### src/rtl/stream_mux_arb_pkg.sv
// stream_mux_arb_pkg
//   Shared definitions for the stream multiplexer/arbiter:
//   - arbitration mode encodings (arb_mode input values)
//   - clog2w(): ceiling log2 used to size channel-index fields
package stream_mux_arb_pkg;

  localparam logic [1:0] ARB_MANUAL = 2'b00;
  localparam logic [1:0] ARB_FIXED  = 2'b01;
  localparam logic [1:0] ARB_RR     = 2'b10;  // 2'b11 also selects round-robin

  // Ceiling log2. It returns at least 1, so a 1-bit index is always legal.
  function automatic int clog2w(input int n);
    int w;
    w = 1;
    while ((1 << w) < n) w++;
    return w;
  endfunction

endpackage

### src/rtl/stream_mux_arb_rr_arbiter.sv
// rr_arbiter
//   Purely combinational request -> grant logic for the stream multiplexer.
//   Ports:
//     req_i       in   NUM_CH  per-channel request (in_valid)
//     ptr_i       in   SEL_W   round-robin search start (always < NUM_CH)
//     sel_i       in   SEL_W   manual-mode channel index
//     mode_i      in   2       arbitration mode (see package)
//     grant_o     out  NUM_CH  one-hot grant, or zero
//     grant_idx_o out  SEL_W   index of the granted channel (0 when none)
//     grant_vld_o out  1       a channel is granted
module rr_arbiter
  import stream_mux_arb_pkg::*;
#(
  parameter int NUM_CH = 8,
  parameter int SEL_W  = clog2w(NUM_CH)
) (
  input  logic [NUM_CH-1:0] req_i,
  input  logic [SEL_W-1:0]  ptr_i,
  input  logic [SEL_W-1:0]  sel_i,
  input  logic [1:0]        mode_i,
  output logic [NUM_CH-1:0] grant_o,
  output logic [SEL_W-1:0]  grant_idx_o,
  output logic              grant_vld_o
);

  always_comb begin
    grant_o     = '0;
    grant_idx_o = '0;
    grant_vld_o = 1'b0;

    if (mode_i == ARB_MANUAL) begin
      // Comparing against every legal index means an out-of-range sel
      // simply never matches, so no grant is produced.
      for (int k = 0; k < NUM_CH; k++) begin
        if ((int'(sel_i) == k) && req_i[k]) begin
          grant_vld_o = 1'b1;
          grant_idx_o = SEL_W'(k);
        end
      end
    end else if (mode_i == ARB_FIXED) begin
      // Scan from the top down; the last hit is the lowest valid index.
      for (int k = NUM_CH - 1; k >= 0; k--) begin
        if (req_i[k]) begin
          grant_vld_o = 1'b1;
          grant_idx_o = SEL_W'(k);
        end
      end
    end else begin
      // Same descending trick over the rotated order ptr, ptr+1, ...
      // The last hit is the first valid channel at or after ptr.
      for (int k = NUM_CH - 1; k >= 0; k--) begin
        if (req_i[(int'(ptr_i) + k) % NUM_CH]) begin
          grant_vld_o = 1'b1;
          grant_idx_o = SEL_W'((int'(ptr_i) + k) % NUM_CH);
        end
      end
    end

    if (grant_vld_o) grant_o[grant_idx_o] = 1'b1;
  end

endmodule

### src/rtl/stream_mux_arb.sv
// stream_mux_arb
//   N-channel stream selector with a registered valid/ready output stage.
//   It supports manual, fixed-priority and round-robin arbitration, selected at runtime.
//   Ports:
//     clk       in   1                  clock, rising edge
//     rst_n     in   1                  asynchronous active-low reset
//     arb_mode  in   2                  00 manual, 01 fixed, 1x round-robin
//     sel       in   SEL_W              manual-mode channel
//     in_data   in   NUM_CH*DATA_WIDTH  channel k at [k*DATA_WIDTH +: DATA_WIDTH]
//     in_valid  in   NUM_CH             per-channel request
//     in_ready  out  NUM_CH             one-hot accept (combinational from out_ready)
//     out_data  out  DATA_WIDTH         registered selected word
//     out_valid out  1                  output register holds a word
//     out_ready in   1                  consumer accepts the word
//     out_ch    out  SEL_W              source channel of out_data
module stream_mux_arb
  import stream_mux_arb_pkg::*;
#(
  parameter int DATA_WIDTH = 4,
  parameter int NUM_CH     = 8,
  parameter int SEL_W      = clog2w(NUM_CH)
) (
  input  logic                         clk,
  input  logic                         rst_n,
  input  logic [1:0]                   arb_mode,
  input  logic [SEL_W-1:0]             sel,
  input  logic [NUM_CH*DATA_WIDTH-1:0] in_data,
  input  logic [NUM_CH-1:0]            in_valid,
  output logic [NUM_CH-1:0]            in_ready,
  output logic [DATA_WIDTH-1:0]        out_data,
  output logic                         out_valid,
  input  logic                         out_ready,
  output logic [SEL_W-1:0]             out_ch
);

  logic [DATA_WIDTH-1:0] words [NUM_CH];
  logic [NUM_CH-1:0]     grant;
  logic [SEL_W-1:0]      grant_idx;
  logic                  grant_vld;
  logic                  load;
  logic                  xfer;

  logic [DATA_WIDTH-1:0] out_data_q, out_data_d;
  logic [SEL_W-1:0]      out_ch_q, out_ch_d;
  logic                  out_valid_q, out_valid_d;
  logic [SEL_W-1:0]      rr_ptr_q, rr_ptr_d;

  for (genvar gi = 0; gi < NUM_CH; gi++) begin : g_words
    assign words[gi] = in_data[gi*DATA_WIDTH +: DATA_WIDTH];
  end

  rr_arbiter #(
    .NUM_CH (NUM_CH),
    .SEL_W  (SEL_W)
  ) u_arb (
    .req_i       (in_valid),
    .ptr_i       (rr_ptr_q),
    .sel_i       (sel),
    .mode_i      (arb_mode),
    .grant_o     (grant),
    .grant_idx_o (grant_idx),
    .grant_vld_o (grant_vld)
  );

  // The output register may take a new word when it is empty or being drained.
  assign load     = !out_valid_q || out_ready;
  // rst_n gating keeps every accept low while the block is held in reset.
  assign in_ready = (load && rst_n) ? grant : '0;
  // The arbiter grants only requesting channels, so a grant under load is a transfer.
  assign xfer     = load && grant_vld && rst_n;

  always_comb begin
    out_valid_d = out_valid_q;
    out_data_d  = out_data_q;
    out_ch_d    = out_ch_q;
    rr_ptr_d    = rr_ptr_q;
    if (load) out_valid_d = xfer;
    if (xfer) begin
      out_data_d = words[grant_idx];
      out_ch_d   = grant_idx;
      // Both 2'b10 and 2'b11 select round-robin, so only bit 1 matters.
      if (arb_mode[1]) begin
        rr_ptr_d = (int'(grant_idx) == NUM_CH - 1) ? '0 : grant_idx + 1'b1;
      end
    end
  end

  always_ff @(posedge clk or negedge rst_n) begin
    if (!rst_n) begin
      out_valid_q <= 1'b0;
      out_data_q  <= '0;
      out_ch_q    <= '0;
      rr_ptr_q    <= '0;
    end else begin
      out_valid_q <= out_valid_d;
      out_data_q  <= out_data_d;
      out_ch_q    <= out_ch_d;
      rr_ptr_q    <= rr_ptr_d;
    end
  end

  assign out_valid = out_valid_q;
  assign out_data  = out_data_q;
  assign out_ch    = out_ch_q;

endmodule

### config.mk
export PLATFORM = asap7
export DESIGN_NAME = stream_mux_arb
export DESIGN_NICKNAME = d
export VERILOG_FILES = /design/src/rtl/stream_mux_arb_pkg.sv /design/src/rtl/stream_mux_arb_rr_arbiter.sv /design/src/rtl/stream_mux_arb.sv
export SDC_FILE = /design/constraint.sdc
export NUM_CORES = 1
export LEC_CHECK = 0
export ABC_AREA = 1
export BUFFER_PORTS_ARGS = -buffer_cell BUFx2_ASAP7_75t_R
export CORE_MARGIN = 1
export CORE_UTILIZATION = 41
export CORNER = BC
export DETAILED_ROUTE_END_ITERATION = 7
export PLACE_DENSITY = 0.66
export REMOVE_ABC_BUFFERS = 1
export SLEW_MARGIN = 15
export SYNTH_ARGS = -nofsm -noshare
export SYNTH_HDL_FRONTEND = slang
export SYNTH_SLANG_ARGS = --single-unit
### constraint.sdc
# times in ps, capacitances in fF
create_clock -name clk -period 345 [get_ports clk]
set_input_delay 34.5 -clock clk [delete_from_list [all_inputs] [get_ports clk]]
set_output_delay 34.5 -clock clk [all_outputs]
set_load 0.5 [all_outputs]
After elaboration in Yosys (flattened, before gate mapping) --
Index checks and enable logic that the tools add are counted.
Cells by class: bitwise gates (word level) 8, equal/unequal tests 9, mux-type cells 82, add/sub/neg operators 8, $lt $le $gt $ge 11, reductions and logical operators 24
Operator list (number):
- $mux W3 | 23
- $mux W1 | 43
- $lt A4 B5 Y1 const B | 7
- $bmux W1 S3 | 8
- $reduce_or A3 Y1 | 7
- $mux W8 | 2
- $add A3 B3 Y3 const B | 4
- $bmux W4 S3 | 1
- $eq A3 B3 Y1 const B | 4
- $logic_and A1 B1 Y1 | 12
- $lt A3 B4 Y1 const B | 2
- $mux W4 | 2
- $and A1 B1 Y1 const A | 7
- $add A3 B1 Y3 const B | 2
- $add A3 B2 Y3 const B | 2
- $eq A3 B1 Y1 const B | 2
- $eq A3 B2 Y1 const B | 2
- $ge A4 B4 Y1 const B | 1
- $mux W2 | 2
- $not A3 Y4 | 1
- $demux W1 S3 | 1
- $ge A3 B1 Y1 const B | 1
- $logic_not A3 Y1 | 1
- $eq A2 B1 Y1 const B | 1
- other kinds (4) | 4
Word-level totals: word-level logic and storage cells 146, input bits 48, bits in registers 11

Longest topological paths before layout --
Gate-level depths: netlist of the first run.
word-level depth 22, mapped depth 19, depth with buffers taken out 16

Hierarchy --
A second synthesis of the first run with hierarchy kept.
Unflattened totals: cells, all modules 374, area, all modules 38.418 um^2
Modules (own cells, without submodules):
- rr_arbiter | seq. area each 0.000 um^2, times used 1, cells each 232, area an instance 22.322 um^2
- stream_mux_arb | seq. area each 4.170 um^2, times used 1, cells each 142, area an instance 16.096 um^2

Worst setup path after synthesis of the first run --
OpenSTA, ideal clock, no wires.
path type flip-flop to output port, from reg rr_ptr_q[0], to out in_ready[0], setup slack 11.4 ps, required time 310.5 ps, cell stages (with the launch flop) 18, path buffers 3, arrival time 299.1 ps, path through DFFASRHQNx1 -> BUFx6f -> BUFx12f -> XOR2x2 -> NAND2x1 -> AOI21x1 -> NOR2x1 -> NAND2x1 -> OAI21x1 -> OAI21x1 -> AOI21x1 -> OAI21x1 -> NAND2x1 -> AOI21x1 -> BUFx2 -> NAND2x1 -> INVx1 -> AND2x2
On the way: word-level cells in the longest chain between the ends 20
Ends and longest elaborated chain:
- start, declared | line stream_mux_arb.sv:46 | logic [SEL_W-1:0] rr_ptr_q, rr_ptr_d;
- start signal, assigned | line stream_mux_arb.sv:98 | rr_ptr_q <= rr_ptr_d;
- $add A3 B3 Y3 | line stream_mux_arb_rr_arbiter.sv:52, stream_mux_arb_rr_arbiter.sv:54
- $bmux W1 S3 | line stream_mux_arb_rr_arbiter.sv:52 | if (req_i[(int'(ptr_i) + k) % NUM_CH]) begin
- $mux W1 (implied by the code) (2 in series) | line stream_mux_arb_rr_arbiter.sv:52
- $mux W3 (8 in series) | line stream_mux_arb_rr_arbiter.sv:52
- $mux W3 | line stream_mux_arb_rr_arbiter.sv:40 | end else if (mode_i == ARB_FIXED) begin
- $mux W3 | line stream_mux_arb_rr_arbiter.sv:31 | if (mode_i == ARB_MANUAL) begin
- $lt A3 B4 Y1 (implied by the code) or $ge A3 B1 Y1 (tied branches) | line stream_mux_arb_rr_arbiter.sv:59 | if (grant_vld_o) grant_o[grant_idx_o] = 1'b1;
- $logic_and A1 B1 Y1 (implied by the code) | line stream_mux_arb_rr_arbiter.sv:59
- $mux W1 (implied by the code) | line stream_mux_arb_rr_arbiter.sv:59
- $demux W1 S3 | line stream_mux_arb_rr_arbiter.sv:59
- $mux W8 * | line stream_mux_arb_rr_arbiter.sv:59
- $mux W8 * | line stream_mux_arb.sv:68 | assign in_ready = (load && rst_n) ? grant : '0;
- end, declared | line stream_mux_arb.sv:29 | output logic [NUM_CH-1:0] in_ready,
Every way passes the cells marked *; elsewhere a longest branch is shown, timed or not. The select of a mux whose other input is x is not followed.

Worst setup path in the final report of the first run --
Ends and elaborated chain as after synthesis.

==> summary.md, run 1 <==
| Metric | Value |
|---|---|
| Register area share after synthesis | 10.82% |
| Synth-to-Final Area Change | 33.18% |
| Die Area | 136.8 um^2 |
| Worst Hold Class | primary input to asynchronous set/reset pin |
| Main combinational cell family by area after synthesis | simple AND/OR/NAND/NOR gates |
| Worst path arrival time | 318 ps |
| Slew Viols, Final | 0 |
| Mapped Cells | 394 |
| DRC viols | 0 |
| Post-synth cell types | 28 |
| Pin count of the biggest net entering global routing | 18 |
| Maximum net fanout on the critical path | 8 |
| Cell depth of the worst flop-to-flop path | 18 |
| Vias per cell | 5.943 |
| Top-count cell post-synth | NOR2x1 |
| Warning count from the yosys run | 1 |
| Core footprint | 91.34 um^2 |
| Synth top area cells | NOR2x1 19%, AOI21x1 15%, OAI21x1 12%, DFFASRHQNx1 11%, NAND2x1 9.3% |
| Primary FF master, synth | DFFASRHQNx1 |
| M2 wire length | 349 um |
| Routed via count | 3471 |
| Final worst path period need | 352.9 ps |
| Worst-Skew Late Latency | 30 ps |
| Syn Std Cell Area | 38.54 um^2 |
| CTS Root Cell | BUFx2 |
| N_diodes | 0 |
| Asr flop ratio synth | 100.0% |
| Yosys top cell by area | NOR2x1 |
| Worst slew pin tran | 57.19 ps |
| Cts bufs inserted | 3 |
| PortBufs | 63 |
| CTS Sinks | 11 |
| CTS tree | done |
| RSZ-0062 raised after global routing | yes |
| Synth top cells by count | 83 x NOR2x1, 76 x INVx1, 49 x AOI21x1 |
| DR WL/cell | 1.495 um |
| Synth top area share | 18.84% |
| Die width | 11.69 um |
| Clock transition at path regs | 16 ps |
| Final hold vios | 0 |
| Total GRT Usage | 7.894% |
| Layout Nets | 563 |
| Worst clock skew | 1.990 ps |
| Routed WL | 873 um |
| Final setup margin | -7.933 ps |
| Mean post-synth cell area | 0.09780 um^2 |
| CTS H-tree lvls | 1 |
| Register bit count reported by yosys | 11 |
| Simple-Gate Fraction of Synth Area | 39.20% |
| Highest Signal Layer | M5 |
| Io pins | 64 |
| Routability cong. | 0.5753 |
| First-pass GRT wire length | 1427 um |
| F_max | 2.833 GHz |
| Die Y | 11.69 um |
| Slew headroom | 82.13% |
| Fillcell total | 531 |
| WS Path Type | flop to output pin |
| DR WL M3 | 428 um |
| Final Util | 56.19% |
| Status | finished with violations |
| Initial DRC count | 15 |
| CP Launch Type | flop |
| Drt first pass iters | 3 |
| Reg area | 4.170 um^2 |
| Final Cycle Share | 102.3% |
| Area of the multi-input gates | 30.27 um^2 |
| Final HPWL DP | 715.1 um |
| CP Capture Type | output pin |
| Post-synthesis compound-gate area fraction | 34.05% |
| Vias in the first global route | 3303 |
| Share of cells above drive strength 1 | 35.80% |
| Max_cap viols | 0 |
| Failing checks | setup timing |
| Setup Viol. Count Final | 8 |
| Starting Density | 42.19% |
| CP required | 311 ps |
| Synthesized-area fraction occupied by adder cells | 0% |
| Maximum root-to-sink buffer count | 2 |
| M4 WL | 65 um |
| Global-route congestion overflow total | 0 |
| Xor/xnor cell area share of the yosys netlist | 2.497% |
| Std cell rows | 35 |
| DRT antenna net count | 0 |
worst max-delay path: stages (launching register included):
cell         delay, ps
DFFASRHQNx1         46
BUFx10              23
XOR2x2              38
OAI21x1             18
AOI21x1             14
NOR2x1              17
INVx2               10
BUFx3               14
AOI21x1              7
OAI21x1             10
AOI21x1              9
OAI21x1             15
INVx2               13
NAND2x1             14
INVx1                9
AND2x2              16
BUFx3               12
path summary, 6_finish.rpt:
kind / start / end / slack, ps
min in group clk: out_ready / out_valid / 9
setup / recovery: rr_ptr_q[0] / in_ready[0] / -8
max in group asynchronous: rst_n / out_data[1] / 330
setup reg to reg: rr_ptr_q[0] / out_data[2] / 12
hold / removal: rst_n / out_data[0] / 4
hold reg to reg: out_valid / out_valid / 41
metrics by stage:
step	instances	setup slack [ps]	TNS, ps	hold WS [ps]	instance area, um^2
2_1_floorplan	390	-105.8	-1408	17.60	37.40
3_3_place_gp	539	4.468	0	38.83	45.61
3_5_place_dp	539	-0.8041	-1.310	38.83	45.61
4_1_cts	575	-7.365	-38.06	4.234	50.32
5_1_grt	584	-19.97	-135.1	3.950	51.32
6_report	584	-7.933	-47.90	4.004	51.32
placed cells by master (no fill, tap or decap), types with 7 or more instances in the layout:
master | netlist | routed
NAND2x1 | 41 | 31
OA21x2 | 8 | 8
AO21x1 | 17 | 15
NAND2x2 | 0 | 10
AOI21x1 | 49 | 49
INVx1 | 76 | 72
TIEHIx1 | 1 | 11
DFFASRHQNx1 | 11 | 11
AND2x2 | 19 | 15
BUFx3 | 2 | 55
NOR2x1 | 83 | 79
BUFx6f | 4 | 7
AND3x1 | 8 | 8
OAI21x1 | 39 | 39
BUFx2 | 6 | 59
cell families after synthesis:
kind of cell | after synthesis
simple gates | 165
compound gates | 117
buf+inv | 94
flops | 11
xor+xnor | 6
other cells | 1
routing by layer:
metal / vias up / GRT usage (%)
M1: 1464 / -
M2: 1815 / 18.13
M3: 154 / 16.29
M4: 38 / 1.764
M5: 0 / 1.978
M6: 0 / 0
M7: - / 0
layout make-up:
cell class,instances,area share [%]
Clock buffer,4,0.5682
Tap cell,70,3.977
Multi-Input combinational cell,288,58.98
Tie cell,11,0.9375
Timing Repair Buffer,120,20.31
Sequential cell,11,8.125
Inverter,80,7.102
registers in the layout (all words and copies together) (netlist names):
| signal | cells |
|---|---|
| out_ch | 3 |
| rr_ptr_q | 3 |
| out_valid | 1 |
| out_data | 4 |
timing repair:
| action | in CTS | in global routing |
|---|---|---|
| setup buffers | 31 | 9 |
| hold buffers | 0 | 0 |
| cloned | 1 | 0 |
| setup endpoints to repair | 10 | 12 |
| resized for setup | 37 | 7 |
| pin swaps | 38 | 21 |
Power of run 1 is not shown: default switching activity piles up to over one toggle a cycle in this logic, so the estimate is an artifact.
==> run 2: changes to the inputs <==
BUFFER_PORTS_ARGS = unset   (was -buffer_cell BUFx2_ASAP7_75t_R)
DONT_BUFFER_PORTS = 1   (was unset)
PLACE_DENSITY = 0.6   (was 0.66)
==> run 2 against run 1 <==
Effect of this change:
- final cell count is 9.2% lower
- maximum frequency is 1.2% higher
- sequential share of layout area is 0.68 points higher
- count of clock-buffer cells in the layout stayed put
- the flow still finishes with violations (setup timing)
- non-clock buffer count is 54 lower
- sequential cell count stayed put
- utilization is 4.4 points lower
- design area is 7.8% lower
- hold slack worse by 1.0 ps
- clock skew is 0.12 ps higher
- critical endpoint unchanged
- via count is 3.1% lower
- first-iteration DRC count grew to 2.8 times the previous value
==> summary.md, run 2 (synthesis results as in run 1) <==
| Metric | Value |
|---|---|
| Cell count after placement | 474 (-12%) |
| Pin count of the biggest net entering global routing | 17 (-1) |
| Die Area | 136.8 um^2 (unchanged) |
| Reg2reg start | rr_ptr_q[0] |
| Global-route congestion overflow total | 0 (unchanged) |
| Commonest non-fill, non-tap cell in the layout | NOR2x1 |
| CTS tree | done |
| Maximum net fanout on the critical path | 7 (-1) |
| Routability cong. | 0.5991 (+4.1%) |
| Worst clock skew | 2.108 ps (+0.1179 ps) |
| Final Cycle Share | 101.1% (-1.2 points) |
| Cell depth of the worst flop-to-flop path | 21 (+3) |
| Final worst path period need | 348.7 ps (-4.221 ps) |
| PortBufs | 0 (-100%) |
| RSZ-0062 raised after global routing | yes |
| Non-Filler Instances | 530 (-9.2%) |
| Std cell rows | 35 (unchanged) |
| Final HPWL DP | 718.3 um (+0.45%) |
| N_diodes | 0 (unchanged) |
| Slew Viols, Final | 0 (unchanged) |
| Die width | 11.69 um (unchanged) |
| WHS | 2.985 ps (-1.019 ps) |
| Setup Viol. Count Final | 4 (-4) |
| F_max | 2.868 GHz (+1.2%) |
| Post-route setup TNS | -9.018 ps (+38.89 ps) |
| Fillcell total | 518 (-2.4%) |
| Max reg flops | 4 (unchanged) |
| Drt first pass iters | 3 (unchanged) |
| Area of the multi-input gates | 30.27 um^2 (unchanged) |
| Worst slew pin tran | 56.57 ps (-0.6185 ps) |
| DRC viols | 0 (unchanged) |
| Total GRT Usage | 7.933% (+0.039 points) |
| First-pass GRT wire length | 1447 um (+1.4%) |
| Worst r2r dst | out_data[1] |
| Final setup margin | -3.712 ps (+4.221 ps) |
| CTS Sinks | 11 (unchanged) |
| CP Launch Type | flop |
| Slew headroom | 82.32% (+0.19 points) |
| Worst Hold Class | primary input to asynchronous set/reset pin |
| Worst path arrival time | 314 ps (-4 ps) |
| Core footprint | 91.34 um^2 (unchanged) |
| Most frequent cells in the layout | 78 x NOR2x1, 74 x INVx1, 51 x BUFx3, 49 x AOI21x1, 39 x OAI21x1 |
| Routed WL | 912 um (+4.5%) |
| CP Capture Type | output pin |
| Synth-to-Final Area Change | 22.85% |
| DP Worst Slack | 0.1893 ps (+0.9934 ps) |
| Die Y | 11.69 um (unchanged) |
| CTS Root Cell | BUFx2 |
| Clock transition at path regs | 18 ps (+2 ps) |
| Flop2flop setup slack | 6 ps (-5 ps) |
| Failing checks | setup timing |
| Max_cap viols | 0 (unchanged) |
| CP required | 311 ps (about the same) |
| Reg area | 4.170 um^2 (unchanged) |
| Layout Nets | 509 (-9.6%) |
| WS Path Type | flop to output pin |
| CTS H-tree lvls | 1 (unchanged) |
| Share of cells above drive strength 1 | 28.48% (-7.3 points) |
| Worst-Skew Late Latency | 31 ps (about the same) |
| Io pins | 64 (unchanged) |
| Starting Density | 42.19% (unchanged) |
| Status | finished with violations |
| Maximum root-to-sink buffer count | 2 (unchanged) |
| DR WL/cell | 1.721 um (+15%) |
| Vias in the first global route | 3196 (-3.2%) |
| Vias per cell | 6.347 (+6.8%) |
| Routed via count | 3364 (-3.1%) |
| DRT antenna net count | 0 (unchanged) |
| Final hold vios | 0 (unchanged) |
| Cts bufs inserted | 3 (unchanged) |
| Initial DRC count | 42 (+27) |
[run 2: cell types whose count changed in the layout (fill, tap and decap cells not counted), moves of 3 or more]
cell	delta
BUFx3	-4
AND2x2	+3
BUFx6f	+6
BUFx2	-53
AND2x4	-3
[run 2: area by class of cell]
class                   count  area share [%]
flip-flops and latches     11           8.808
well taps                  70           4.312
clock buffers               4          0.6160
inverters                  80           7.576
multi-input cells         288           63.94
repair buffers             66           13.74
tie cells                  11           1.016
[run 2: layer usage]
layer	vias to the layer above	wire length (um)	track usage, %
M1	1356	-	-
M2	1750	323	17.31
M3	208	467	17.35
M4	50	84	1.675
M5	0	36	1.795
M6	0	0	0
M7	-	0	0
[run 2: worst max path at each step]
stage	start	to	slack [ps]	cells past startpoint
2_1_floorplan	rr_ptr_q[0]	in_ready[0]	-106	14
3_3_place_gp	rr_ptr_q[0]	in_ready[2]	5	15
3_5_place_dp	rr_ptr_q[0]	in_ready[2]	0.2	15
4_1_cts	rr_ptr_q[0]	in_ready[0]	-7	14
5_1_grt	rr_ptr_q[0]	in_ready[0]	-13	16
6_report	rr_ptr_q[0]	in_ready[0]	-4	16
[run 2: worst max-delay path: stages, from the launching register on]
cell	delay [ps]
DFFASRHQNx1	47
BUFx6f	19
XOR2x2	34
BUFx3	18
NAND2x2	7
AOI21x1	15
NOR2x2	17
BUFx6f	16
OAI21x1	6
AOI21x1	11
OAI21x1	11
AOI21x1	9
OAI21x1	17
INVx2	13
NAND2x1	15
INVx1	9
AND2x2	16
[run 2: timing repair]
item | 4_1_cts | 5_1_grt
hold buffers | 2 | 0
setup buffers | 28 | 20
resized for setup | 15 | 15
hold endpoints to repair | 12 | 0
pin swaps | 21 | 22
setup endpoints to repair | 8 | 13
gates cloned | 2 | 0
[run 2: through the flow]
stage	instance area [um^2]	utilization, %
after CTS	44.76	49.00
after detailed placement	40.96	44.84
after global placement	40.96	44.84
final	47.34	51.83
after floorplan	37.40	-
after global routing	47.34	51.83
Power of run 2 is left out for the same reason.
==> run 3: changes to the inputs <==
ABC_AREA = 0   (was 1)
SLEW_MARGIN = unset   (was 15)
==> run 3 against run 2 <==
Effect of this change:
- the flow still finishes with violations (setup timing)
- synthesized cell count decreased by 33%
- non-clock buffer count decreased by 29
- hold slack improved by 1.2 ps
- sequential cell count did not move
- sequential share of layout area up 2.8 points
- die area fell by 16%
- via count fell by 18%
- critical path depth shrank 4
- maximum frequency shrank 2.7%
- clock skew up 0.10 ps
- wire length fell by 12%
==> summary.md, run 3 <==
| Metric | Value |
|---|---|
| Yosys top cell by area | DFFASRHQNx1 |
| Vias in the first global route | 2408 (-25%) |
| Final Util | 49.64% (-2.2 points) |
| Final hold vios | 0 (unchanged) |
| Synth top area share | 13.40% (-5.4 points) |
| Most frequent cells in the layout | 29 x INVx1, 29 x OA21x2, 26 x BUFx3 |
| CTS Root Cell | BUFx2 |
| Layout Nets | 347 (-32%) |
| Cell depth of the worst flop-to-flop path | 13 (-38%) |
| Slew headroom | 76.66% (-5.7 points) |
| Total GRT Usage | 8.286% (+0.35 points) |
| Drt first pass iters | 3 (unchanged) |
| Mean post-synth cell area | 0.1175 um^2 (+20%) |
| Simple-Gate Fraction of Synth Area | 26.28% (-13 points) |
| Max reg flops | 4 (unchanged) |
| Synth top area cells | DFFASRHQNx1 13%, AO211x2 9.7%, OA21x2 9.5%, OA211x2 7.1%, NAND2x1 5.6% |
| Warning count from the yosys run | 1 (unchanged) |
| Synth-to-Final Area Change | 15.32% |
| Failing checks | setup timing |
| Slew Viols, Final | 0 (unchanged) |
| Routed via count | 2761 (-18%) |
| Worst r2r dst | out_data[3] |
| CTS tree | done |
| WS Path Type | flop to output pin |
| Syn Std Cell Area | 31.13 um^2 (-19%) |
| Post-synthesis compound-gate area fraction | 46.09% (+12 points) |
| Max_cap viols | 0 (unchanged) |
| RSZ-0062 raised after global routing | yes |
| N_diodes | 0 (unchanged) |
| Main combinational cell family by area after synthesis | compound AO/OA/AOI/OAI gates |
| CTS Sinks | 11 (unchanged) |
| Worst clock skew | 2.210 ps (+0.1021 ps) |
| Register bit count reported by yosys | 11 (unchanged) |
| Xor/xnor cell area share of the yosys netlist | 4.215% (+1.7 points) |
| Initial DRC count | 64 (+52%) |
| Status | finished with violations |
| Top-count cell post-synth | INVx1 |
| Primary FF master, synth | DFFASRHQNx1 |
| Global-route congestion overflow total | 0 (unchanged) |
| Share of cells above drive strength 1 | 47.99% (+20 points) |
| Worst Hold Class | primary input to asynchronous set/reset pin |
| Asr flop ratio synth | 100.0% (unchanged) |
| CTS H-tree lvls | 1 (unchanged) |
| Routability cong. | 0.5740 (-4.2%) |
| Synth top cells by count | 30 x INVx1, 29 x OA21x2, 20 x NAND2x1 |
| Std cell rows | 31 (-11%) |
| DRT antenna net count | 0 (unchanged) |
| Worst-Skew Late Latency | 31 ps (about the same) |
| Core footprint | 72.32 um^2 (-21%) |
| Die Y | 10.71 um (-8.4%) |
| Final Cycle Share | 103.8% (+2.8 points) |
| First-pass GRT wire length | 1194 um (-17%) |
| F_max | 2.791 GHz (-2.7%) |
| Vias per cell | 7.669 (+21%) |
| Setup Viol. Count Final | 8 (+4) |
| Final HPWL DP | 587.2 um (-18%) |
| Maximum net fanout on the critical path | 5 (-2) |
| DR WL/cell | 2.222 um (+29%) |
| Starting Density | 43.04% (+0.86 points) |
| Maximum root-to-sink buffer count | 2 (unchanged) |
| Mapped Cells | 265 (-33%) |
| Pin count of the biggest net entering global routing | 17 (unchanged) |
| Reg2reg start | rr_ptr_q[1] |
| Post-synth cell types | 40 (+43%) |
| Final worst path period need | 358.3 ps (+9.544 ps) |
| Io pins | 64 (unchanged) |
| Flop2flop setup slack | 4 ps (-2 ps) |
| Worst path arrival time | 324 ps (+10 ps) |
| Clock transition at path regs | 17 ps (about the same) |
| Synthesized-area fraction occupied by adder cells | 0% (unchanged) |
| Routed WL | 800 um (-12%) |
| Die Area | 114.8 um^2 (-16%) |
| Die width | 10.71 um (-8.4%) |
| CP Capture Type | output pin |
| DRC viols | 0 (unchanged) |
| Worst slew pin tran | 74.69 ps (+18.12 ps) |
| CP required | 311 ps (about the same) |
| Cts bufs inserted | 3 (unchanged) |
| Final setup margin | -13.26 ps (-9.544 ps) |
| CP Launch Type | flop |
| Register area share after synthesis | 13.40% (+2.6 points) |
| PortBufs | 0 (unchanged) |
## run 3: changes by cell type after synthesis, moves of 6 or more
cell     before  now
AND2x2       19   11
AND3x1        8   17
AO211x2       0   13
AOI21x1      49    3
INVx1        76   30
NAND2x1      41   20
NOR2x1       83    4
OA211x2       2   19
OA21x2        8   29
OA22x2        0    6
OAI21x1      39    3
OR3x1         0   16
## run 3: timing repair
action	4_1_cts	5_1_grt
gates resized for setup	12	6
setup buffers	22	3
hold buffers	1	0
endpoints found under the setup margin	11	11
pin swaps	14	5
hold endpoints to repair	11	0
gates cloned	2	0
## run 3: logic make-up (layout without fill, tap and decap cells)
kind of cell | Yosys count | count (layout)
xor gates and xnor gates | 8 | 8
DFF | 11 | 11
other | 1 | 11
buffers and inverters | 50 | 72
AOI/OAI and AO/OA | 109 | 109
and+or+nand+nor | 86 | 87
## run 3: how the worst max path moves through the flow
stage	startpoint	to	slack, ps	cells past startpoint
global route	rr_ptr_q[1]	in_ready[0]	-18	11
finish	rr_ptr_q[0]	in_ready[0]	-13	12
CTS	rr_ptr_q[1]	in_ready[0]	-10	11
floorplan	rr_ptr_q[1]	in_ready[1]	-49	9
global placement	rr_ptr_q[1]	out_data[3]	0.6	11
detailed placement	rr_ptr_q[1]	out_data[0]	-3	11
## run 3: layout make-up
type / instances / area (um^2)
clock buffers: 4 / 0.2916
fillers: 390 / 36.42
inverters: 31 / 1.429
multi-input cells: 204 / 24.00
flip-flops and latches: 11 / 4.170
well taps: 62 / 1.808
tie cells: 11 / 0.4811
repair buffers: 37 / 3.718
## run 3: critical path: stages (launching register included)
cell,delay [ps]
DFFASRHQNx1,51
BUFx3,21
BUFx3,15
NAND2x2,9
XNOR2x2,27
AND3x1,14
OA211x2,22
OA211x2,22
OA211x2,23
OA211x2,22
OR3x2,30
NOR2x2,13
AND3x1,20
## run 3: layer usage
layer	global-route usage, %	wire length (um)
M4	3.029	91
M2	18.86	289
M6	0	0
M7	0	0
M3	15.92	367
M5	2.513	52
## run 3: through the flow
stage / hold WS, ps / setup WS (ps) / instance area, um^2 / setup TNS, ps / std cells
after CTS: 4.162 / -9.795 / 35.59 / -70.64 / 358
after global placement: 17.89 / 0.6035 / 32.75 / 0 / 329
after global routing: 3.883 / -18.39 / 35.90 / -138.5 / 360
after detailed placement: 17.95 / -3.329 / 32.75 / -10.89 / 329
final: 4.165 / -13.26 / 35.90 / -97.80 / 360
after floorplan: 17.60 / -48.72 / 29.86 / -594.6 / 256
Power of run 3 is left out for the same reason.
